## src/rtl/exp_taylor_term_gen_if.sv

```systemverilog
// Term stream interface for the Taylor-series term generator.
// The requester drives start/x/n_terms and term_ready; the generator drives
// the term stream and its status flags.
interface exp_taylor_term_gen_if #(
    parameter int N_W = 4
);
    logic           start;
    logic [31:0]    x;
    logic [N_W-1:0] n_terms;
    logic           busy;
    logic [31:0]    term_out;
    logic [N_W-1:0] term_idx;
    logic           term_last;
    logic           term_valid;
    logic           term_ready;
    logic           done;

    modport master (
        output start, x, n_terms, term_ready,
        input  busy, term_out, term_idx, term_last, term_valid, done
    );

    modport slave (
        input  start, x, n_terms, term_ready,
        output busy, term_out, term_idx, term_last, term_valid, done
    );
endinterface

```

## src/rtl/exp_taylor_term_gen.sv

```systemverilog
// Sequential FP32 generator of the terms x^k/k! for k = 0..n-1.
// Each term is built from the previous one as (t * x) * (1/k), using one
// shared FP32 multiplier over two cycles, then held on the stream until taken.
module exp_taylor_term_gen #(
    parameter int MAX_TERMS = 12,
    parameter int N_W       = 4
) (
    input  logic                  clk,
    input  logic                  rst_n,
    exp_taylor_term_gen_if.slave  bus
);
    localparam logic [31:0]    FP_ONE   = 32'h3F80_0000;
    localparam logic [N_W-1:0] MAX_LAST = N_W'(MAX_TERMS - 1);

    typedef enum logic [1:0] {S_IDLE, S_OUT, S_MUL_X, S_MUL_R} state_e;

    state_e         state_q, state_d;
    logic [31:0]    acc_q, acc_d;
    logic [31:0]    x_q, x_d;
    logic [N_W-1:0] k_q, k_d;
    logic [N_W-1:0] last_q, last_d;
    logic           done_q, done_d;
    logic [31:0]    mul_b;
    logic [31:0]    mul_y;

    // FP32 reciprocals 1/k, round-to-nearest-even.
    function automatic logic [31:0] recip_rom(input logic [N_W-1:0] k);
        case (int'(k))
            1:       recip_rom = 32'h3F80_0000;
            2:       recip_rom = 32'h3F00_0000;
            3:       recip_rom = 32'h3EAA_AAAB;
            4:       recip_rom = 32'h3E80_0000;
            5:       recip_rom = 32'h3E4C_CCCD;
            6:       recip_rom = 32'h3E2A_AAAB;
            7:       recip_rom = 32'h3E12_4925;
            8:       recip_rom = 32'h3E00_0000;
            9:       recip_rom = 32'h3DE3_8E39;
            10:      recip_rom = 32'h3DCC_CCCD;
            11:      recip_rom = 32'h3DBA_2E8C;
            12:      recip_rom = 32'h3DAA_AAAB;
            13:      recip_rom = 32'h3D9D_89D9;
            14:      recip_rom = 32'h3D92_4925;
            15:      recip_rom = 32'h3D88_8889;
            default: recip_rom = FP_ONE;
        endcase
    endfunction

    // FP32 multiply, RNE, zero/subnormal inputs and underflow flush to signed
    // zero, overflow saturates to signed infinity. Inf/NaN inputs unsupported.
    function automatic logic [31:0] fmul(input logic [31:0] a, input logic [31:0] b);
        logic        sign;
        logic [47:0] prod;
        logic        hi;
        logic [23:0] mant;
        logic        guard;
        logic        sticky;
        logic        rnd;
        logic [24:0] mant_r;
        logic [22:0] frac;
        logic [10:0] e_sum;
        logic [31:0] res;
        sign = a[31] ^ b[31];
        prod = 48'({1'b1, a[22:0]}) * 48'({1'b1, b[22:0]});
        hi   = prod[47];
        if (hi) begin
            mant   = prod[47:24];
            guard  = prod[23];
            sticky = |prod[22:0];
        end else begin
            mant   = prod[46:23];
            guard  = prod[22];
            sticky = |prod[21:0];
        end
        rnd    = guard & (sticky | mant[0]);
        mant_r = {1'b0, mant} + {24'b0, rnd};
        // A rounding carry-out leaves 1.000..0, renormalised by one more bit.
        frac   = mant_r[24] ? mant_r[23:1] : mant_r[22:0];
        // Biased exponent plus the bias, kept unsigned: valid range is 128..381.
        e_sum  = {3'b0, a[30:23]} + {3'b0, b[30:23]} + {10'b0, hi} + {10'b0, mant_r[24]};
        if (a[30:23] == 8'd0 || b[30:23] == 8'd0 || e_sum < 11'd128) begin
            res = {sign, 31'b0};
        end else if (e_sum > 11'd381) begin
            res = {sign, 8'hFF, 23'b0};
        end else begin
            res = {sign, 8'(e_sum - 11'd127), frac};
        end
        return res;
    endfunction

    assign mul_y = fmul(acc_q, mul_b);

    // Next-state, datapath update and multiplier operand select.
    always_comb begin
        // NOTE: every variable gets a default first so no path infers a latch.
        state_d = state_q;
        acc_d   = acc_q;
        x_d     = x_q;
        k_d     = k_q;
        last_d  = last_q;
        done_d  = 1'b0;
        mul_b   = (state_q == S_MUL_X) ? x_q : recip_rom(k_q);
        case (state_q)
            S_IDLE: begin
                if (bus.start) begin
                    x_d   = bus.x;
                    acc_d = FP_ONE;
                    k_d   = '0;
                    if (bus.n_terms == '0) begin
                        last_d = '0;
                    end else if (int'(bus.n_terms) > MAX_TERMS) begin
                        last_d = MAX_LAST;
                    end else begin
                        last_d = bus.n_terms - 1'b1;
                    end
                    state_d = S_OUT;
                end
            end
            S_OUT: begin
                if (bus.term_ready) begin
                    if (k_q == last_q) begin
                        done_d  = 1'b1;
                        state_d = S_IDLE;
                    end else begin
                        k_d     = k_q + 1'b1;
                        state_d = S_MUL_X;
                    end
                end
            end
            S_MUL_X: begin
                acc_d   = mul_y;
                state_d = S_MUL_R;
            end
            S_MUL_R: begin
                acc_d   = mul_y;
                state_d = S_OUT;
            end
            default: state_d = S_IDLE;
        endcase
    end

    // State and datapath registers.
    always_ff @(posedge clk or negedge rst_n) begin
        if (!rst_n) begin
            state_q <= S_IDLE;
            acc_q   <= '0;
            x_q     <= '0;
            k_q     <= '0;
            last_q  <= '0;
            done_q  <= 1'b0;
        end else begin
            // NOTE: non-blocking so every register samples pre-edge values.
            state_q <= state_d;
            acc_q   <= acc_d;
            x_q     <= x_d;
            k_q     <= k_d;
            last_q  <= last_d;
            done_q  <= done_d;
        end
    end

    assign bus.busy       = (state_q != S_IDLE);
    assign bus.term_valid = (state_q == S_OUT);
    assign bus.term_last  = (state_q == S_OUT) && (k_q == last_q);
    assign bus.term_out   = acc_q;
    assign bus.term_idx   = k_q;
    assign bus.done       = done_q;
endmodule

```

## src/flat_wrapper.sv

```systemverilog
// flat-port wrapper written by rule: the top's interface ports become plain ports
module exp_taylor_term_gen_flat 
#(
    parameter int MAX_TERMS = 12,
    parameter int N_W       = 4
)
  (clk, rst_n, bus_start, bus_x, bus_n_terms, bus_term_ready, bus_busy, bus_term_out, bus_term_idx, bus_term_last, bus_term_valid, bus_done);
  exp_taylor_term_gen_if #(.N_W(N_W)) bus_i ();
  input  logic clk;
  input  logic rst_n;
  input wire logic [$bits(bus_i.start)-1:0] bus_start;
  input wire logic [$bits(bus_i.x)-1:0] bus_x;
  input wire logic [$bits(bus_i.n_terms)-1:0] bus_n_terms;
  input wire logic [$bits(bus_i.term_ready)-1:0] bus_term_ready;
  output wire logic [$bits(bus_i.busy)-1:0] bus_busy;
  output wire logic [$bits(bus_i.term_out)-1:0] bus_term_out;
  output wire logic [$bits(bus_i.term_idx)-1:0] bus_term_idx;
  output wire logic [$bits(bus_i.term_last)-1:0] bus_term_last;
  output wire logic [$bits(bus_i.term_valid)-1:0] bus_term_valid;
  output wire logic [$bits(bus_i.done)-1:0] bus_done;
  assign bus_i.start = bus_start;
  assign bus_i.x = bus_x;
  assign bus_i.n_terms = bus_n_terms;
  assign bus_i.term_ready = bus_term_ready;
  assign bus_busy = bus_i.busy;
  assign bus_term_out = bus_i.term_out;
  assign bus_term_idx = bus_i.term_idx;
  assign bus_term_last = bus_i.term_last;
  assign bus_term_valid = bus_i.term_valid;
  assign bus_done = bus_i.done;
  exp_taylor_term_gen #(.MAX_TERMS(MAX_TERMS), .N_W(N_W)) u_core (.clk(clk), .rst_n(rst_n), .bus(bus_i));
endmodule
```

## config.mk

```make
export PLATFORM = ihp-sg13g2
export DESIGN_NAME = exp_taylor_term_gen_flat
export DESIGN_NICKNAME = d
export VERILOG_FILES = /design/src/rtl/exp_taylor_term_gen_if.sv /design/src/rtl/exp_taylor_term_gen.sv /design/src/flat_wrapper.sv
export SDC_FILE = /design/constraint.sdc
export NUM_CORES = 2
export LEC_CHECK = 0
export BUFFER_PORTS_ARGS = -buffer_cell sg13g2_buf_4
export CORE_AREA = 18 18 370 373
export CTS_CLUSTER_SIZE = 5
export DETAILED_ROUTE_END_ITERATION = 10
export DIE_AREA = 0 0 388 391
export PLACE_DENSITY = 0.75
export SLEW_MARGIN = 30
export SYNTH_ARGS = -nofsm -noshare
export SYNTH_HDL_FRONTEND = slang
export SYNTH_SLANG_ARGS = --single-unit
export TNS_END_PERCENT = 10
```

## constraint.sdc

```tcl
create_clock -name clk -period 16.68 [get_ports clk]
set_input_delay 1.668 -clock clk [delete_from_list [all_inputs] [get_ports clk]]
set_output_delay 1.668 -clock clk [all_outputs]
set_load 0.005 [all_outputs]
```

# After elaboration in Yosys (flattened, before gate mapping)
# Memory sizes are Yosys's and may differ from the RTL's.
# Index checks and enable logic that the tools add are counted.
[totals]
wordCells = 67
inputBits = 40
regBits = 75
romBits = 400
output_inout_bits = 40
n_memories = 1
[op_classes]
n_eq_ne = 7
bitwise_logic = 3
mux = 22
mul = 1
magnitude_cmp = 3
addsub = 7
reduce_logical = 17
[mem_list]
columns = ["memory", "words", "width", "rd", "rd_ports_with_merged_regs", "write_ports", "line_no", "source"]
rows = [
  ["(no name shown)", 16, 25, 1, 0, 0, "exp_taylor_term_gen.sv:28", "case (int'(k))"],
]
[op_table]
columns = ["op", "count"]
rows = [
  ["$mux W32", 2],
  ["$pmux W32 S2", 1],
  ["$mux W31", 2],
  ["$mul A24 B24 Y48", 1],
  ["$add A24 B1 Y25", 1],
  ["$mux W24", 1],
  ["$mux W23", 1],
  ["$reduce_or A23 Y1", 1],
  ["$add A11 B1 Y11", 2],
  ["$reduce_or A22 Y1", 1],
  ["$mux W4", 5],
  ["$logic_not A8 Y1", 2],
  ["$gt A11 B9 Y1 const B", 1],
  ["$lt A11 B8 Y1 const B", 1],
  ["$add A8 B8 Y9", 1],
  ["$pmux W2 S4", 1],
  ["$pmux W4 S2", 1],
  ["$sub A8 B7 Y8 const B", 1],
  ["$mux W2", 3],
  ["$ne A2 B2 Y1 const B", 3],
  ["$reduce_and A2 Y1", 3],
  ["$reduce_bool A2 Y1", 3],
  ["$mux W1", 5],
  ["$add A4 B1 Y4 const B", 1],
  ["other kinds (14)", 16],
]

# Depth between registers and ports, before layout
[depth]
depth_word = 13
depth_mapped = 56

# Least setup slack after synthesis
# Ideal clock, no wire load.
[synth_timing]
path_type = "flip-flop to flip-flop"
start = "register u_core.k_q[1] (netlist: u_core.bus.term_idx[1])"
end = "register u_core.acc_q[13] (netlist: u_core.bus.term_out[13])"
slack_ns = 10.905
setup_time_ns = 0.117
arrival_ns = 5.658
n_path_buf = 17
stages_incl_launch_ff = 51
t_required_ns = 16.563
path_cell_list = "dfrbpq_1 buf_8 buf_8 a21o_1 buf_8 nand3_1 o21ai_1 buf_4 buf_8 a221oi_1 nor4_1 xnor2_1 xnor2_1 buf_2 xnor2_1 xnor2_1 buf_4 xnor2_1 (+15 left out) nand2_2 or2_1 buf_4 nor3_1 and4_1 buf_8 and4_1 buf_8 nand3_1 a21oi_2 nor3_2 a221oi_1 buf_8 nand2_2 nor3_2 buf_4 buf_8 a21o_1"
[synth_between]
elab_chain_cells = 13
word_cells_on_any_way = 23
cone_classes = "add/sub (4); mul (1); order compare (2); mux (8); bitwise (2); reduce/logical (5); memory (1)"
[synth_rtl]
columns = ["item", "line_no", "source"]
rows = [
  ["start: declaration", "exp_taylor_term_gen.sv:20", "logic [N_W-1:0] k_q, k_d;"],
  ["start signal: assignment", "exp_taylor_term_gen.sv:155", "k_q <= k_d;"],
  ["$mem_v2 Z16 W25 (*)", "--", ""],
  ["$mux W32 (*)", "exp_taylor_term_gen.sv:101", "mul_b = (state_q == S_MUL_X) ? x_q : recip_rom(k_q);"],
  ["$mul A24 B24 Y48", "exp_taylor_term_gen.sv:63", "prod = 48'({1'b1, a[22:0]}) * 48'({1'b1, b[22:0]});"],
  ["$reduce_or A23 Y1 / $reduce_or A22 Y1 (equally long branches)", "exp_taylor_term_gen.sv:68, exp_taylor_term_gen.sv:72", ""],
  ["$mux W1", "exp_taylor_term_gen.sv:65", "if (hi) begin"],
  ["$or A1 B1 Y1", "exp_taylor_term_gen.sv:74", "rnd = guard & (sticky | mant[0]);"],
  ["$and A1 B1 Y1", "exp_taylor_term_gen.sv:74", ""],
  ["$add A24 B1 Y25", "exp_taylor_term_gen.sv:75", "mant_r = {1'b0, mant} + {24'b0, rnd};"],
  ["$add A11 B1 Y11", "exp_taylor_term_gen.sv:79", "e_sum = {3'b0, a[30:23]} + {3'b0, b[30:23]} + {10'b0, hi} + {10'b0, mant_r[24]};"],
  ["$gt A11 B9 Y1 / $lt A11 B8 Y1 (equally long branches)", "exp_taylor_term_gen.sv:82, exp_taylor_term_gen.sv:80", ""],
  ["$mux W31 / $logic_or A1 B1 Y1 (equally long branches)", "exp_taylor_term_gen.sv:82, exp_taylor_term_gen.sv:80", ""],
  ["$mux W31 (*)", "exp_taylor_term_gen.sv:80", "if (a[30:23] == 8'd0 || b[30:23] == 8'd0 || e_sum < 11'd128) begin"],
  ["$pmux W32 S2 (*)", "exp_taylor_term_gen.sv:102", "case (state_q)"],
  ["end signal: assignment", "exp_taylor_term_gen.sv:145", "acc_q <= '0;"],
  ["end signal: assignment", "exp_taylor_term_gen.sv:153", "acc_q <= acc_d;"],
  ["end: declaration", "exp_taylor_term_gen.sv:18", "logic [31:0] acc_q, acc_d;"],
]
# Every way passes the cells marked *; elsewhere a longest branch is shown, timed or not.
# A chain may end at the register's enable or synchronous reset.

# Worst setup path after layout
[layout_timing]
start = "register u_core.k_q[2] (netlist: u_core.bus.term_idx[2])"
end = "register u_core.acc_q[9] (netlist: u_core.bus.term_out[9])"
# The elaborated chain is that of the path after synthesis.

==> key figures <==
Placement
  • PortBufs: ~80
  • Placed Cells incl. Taps: roughly 6.6k
  • Pre-CTS setup slack: 7.73 ns
  • Placed inst area: about 0.07 mm²
  • GPL Wtd Cong: 0.676
  • DPL Wire Length: 181000 µm

Logic synthesis
  • Post-synth top area share: 12.9%
  • Yosys top cell by area: xnor2_1
  • Top_reg_cell synth: dfrbpq_1
  • Count leader, synth: nand2_1
  • Synthesis warning total: 1
  • Mapped Cells: 6907
  • Seq/Total Area, Yosys: 4.97%
  • #FFs+latches synth: 75
  • Yosys cell types: 38
  • Post-Syn Area: 0.0739 mm²
  • Syn avg cell area: 10.7 µm²
  • Leading post-synthesis cells by cell area: xnor2_1 (13%), o21ai_1 (8.5%), nand2_1 (7.3%)
  • Post-synth net total: 6947
  • Synth top cells by count: nand2_1 (746), o21ai_1 (689), xnor2_1 (658), nor2_1 (556), a21oi_1 (537)

Worst setup path
  • CP arrival: 9.36 ns
  • R2R depth: 41
  • Critical Path Sink Type: flop
  • Cell repeated most along the worst path: buf_1
  • Reg2Reg Setup Slack: 7.41 ns
  • Crit-path max FO: 8
  • Startpoint types: flop
  • CP max stage delay: about 0.55 ns
  • CP Data Required Time: 16.77 ns
  • Slowest CP cell: a221oi_1
  • R2R Path Start: u_core.bus.term_idx[2]
  • Critical Setup Path Class: reg -> reg
  • R2r endpoint: u_core.bus.term_out[9]

Die
  • Initial Util: 59.8%
  • Die area: 0.152 mm²
  • Die height: 391 µm
  • # Taps: 0
  • Die Wd: approximately 390 µm
  • Cell Rows: 93
  • Core ar.: 0.124 mm²
  • Ports: 80

Finish
  • Fin nets: 6686
  • Number of inserted diodes: 0
  • Share of layout cells above drive strength 1: 2.11%
  • Register area: 0.00367 mm²
  • Multi-input logic area: 0.0604 mm²
  • FILL cells: 7441
  • P&R area growth vs syn: -4.23%
  • Finished Cell Area: 0.0708 mm²
  • Final cell count without fillers: 6649

Global route
  • Global route overflow: 0
  • Vias in the first global route: 44.4k
  • Tot GR Track Use: between 10% and 20%
  • First-pass GRT wire length: 316000 µm
  • Initial antenna violation count: 0
  • Pin count of the biggest net entering global routing: 17

STA
  • Clk_skew: 0.0197 ns
  • Relative slew slack: about two thirds
  • Max-fanout violation count: 1
  • RSZ-0062 raised after global routing: false
  • Tmin final: ~9 ns
  • Setup violators final: 0
  • Count of pins over their slew limit: 0
  • Final Hold Viols: 0
  • Final period util: 55.6%
  • Final worst slack: approximately 7.4 ns
  • Pin slew with the least headroom to its limit: just under 0.9 ns
  • Fmax: 0.108 GHz
  • Setup TNS: 0 ns

Clock network
  • PostCTS Resize Cnt: 0
  • Clk Latency, worst-skew pair: 0.23 ns
  • CTS root buffer: buf_16
  • Hold-fix buffers at CTS: 0
  • Num Clock Sinks: 75
  • CTS max path bufs: 2
  • Post CTS Setup Buffer Count: 0
  • CTS tree: built
  • Clk slew on worst S/H paths: 0.03 ns
  • Total CTS buffers: 17
  • H-Tree Depth: 4

Detailed routing
  • Wirelength per Cell: 32.2 µm
  • Final WL: roughly 210000 µm
  • DR iter-0 viols: 5603
  • Final antenna-violating net count: 0
  • Post-detailed-route DRC marker count: 0
  • Drt pass-1 iters: 5
  • Vias per cell: 7.56
  • Total number of vias: ~50k

Hold path
  • Hold path start: u_core.bus.term_out[31]
  • Endpoint, Worst Hold: u_core.bus.term_out[31]
  • WHS Path Cells: 1
  • Hold crit path type: reg -> reg

Outcome
  • Status: finished, violations left
  • Failing checks: max-fanout violations

Flow run
  • Number of max-cap violations: 0
==> area by class of cell <==
class | count | share of cell area, %
clock buffers | 17 | 1.09
clock inverters | 5 | 0.0384
inverters | 119 | 0.923
multi-input cells | 5792 | 85.4
flip-flops and latches | 75 | 5.19
repair buffers | 641 | 7.38
==> layer usage <==
metal,routed length (µm),GRT usage (%),vias to the layer above
Metal1,-,-,23195
Metal2,84600,39.0,22576
Metal3,89600,27.1,4083
Metal4,35100,4.54,389
Metal5,4820,0.825,-
==> per-stage QoR <==
| step | util, % | hold slack [ns] |
|---|---|---|
| floorplan | - | 0.270 |
| global placement | 56.7 | 0.286 |
| detailed placement | 56.7 | 0.292 |
| CTS | 57.3 | 0.301 |
| global route | 57.3 | 0.320 |
| finish | 57.3 | 0.295 |
==> cell usage in the layout, fill, tap and decap left out, drive strengths merged, types with 124 or more instances in the layout <==
master,Yosys,final
a22oi,189,189
or2,126,126
nor3,222,222
a21o,274,274
buf,921,658
o21ai,689,689
and2,154,154
nand2,751,751
a221oi,171,171
nand3,304,304
xor2,279,279
nand2b,146,146
nor2,560,560
a21oi,547,547
xnor2,658,658
inv,119,124
==> registers in the layout, summed over array words and instances, names as in the netlist <==
signal,cells
u_core.x_q,32
u_core.bus.term_idx,4
u_core.bus.done,1
u_core.bus.term_out,32
u_core.last_q,4
u_core.state_q,2
==> cells by family after synthesis <==
logic type,count (synthesis),synth area share (%)
muxes,106,2.60
xor gates and xnor gates,937,18.4
and+or+nand+nor,2879,34.7
AOI/OAI and AO/OA,1870,26.1
DFF,75,4.97
buffers and inverters,1040,13.3
==> critical path: cells and delay by family (launching register included) <==
family / cells / cell delay, ns
compound gates: 12 / 2.86
simple gates: 11 / 2.34
mux: 1 / 0.14
xor+xnor: 8 / 1.70
flops: 1 / 0.18
buf+inv: 9 / 1.90
==> worst max path at each step <==
stage	slack (ns)	depth (start not counted)	endpoint	start
5_1_grt	6.68	41	u_core.bus.term_out[7]	u_core.bus.term_idx[2]
4_1_cts	7.62	41	u_core.bus.term_out[9]	u_core.bus.term_idx[2]
3_3_place_gp	7.93	44	u_core.bus.term_out[9]	u_core.bus.term_idx[2]
6_report	7.41	41	u_core.bus.term_out[9]	u_core.bus.term_idx[2]
3_5_place_dp	7.73	41	u_core.bus.term_out[9]	u_core.bus.term_idx[2]
2_1_floorplan	10.91	50	u_core.bus.term_out[13]	u_core.bus.term_idx[1]
Power is left out: the tool's default activity adds up to more than one toggle a clock period on the data nets, which glitch-free logic cannot reach.
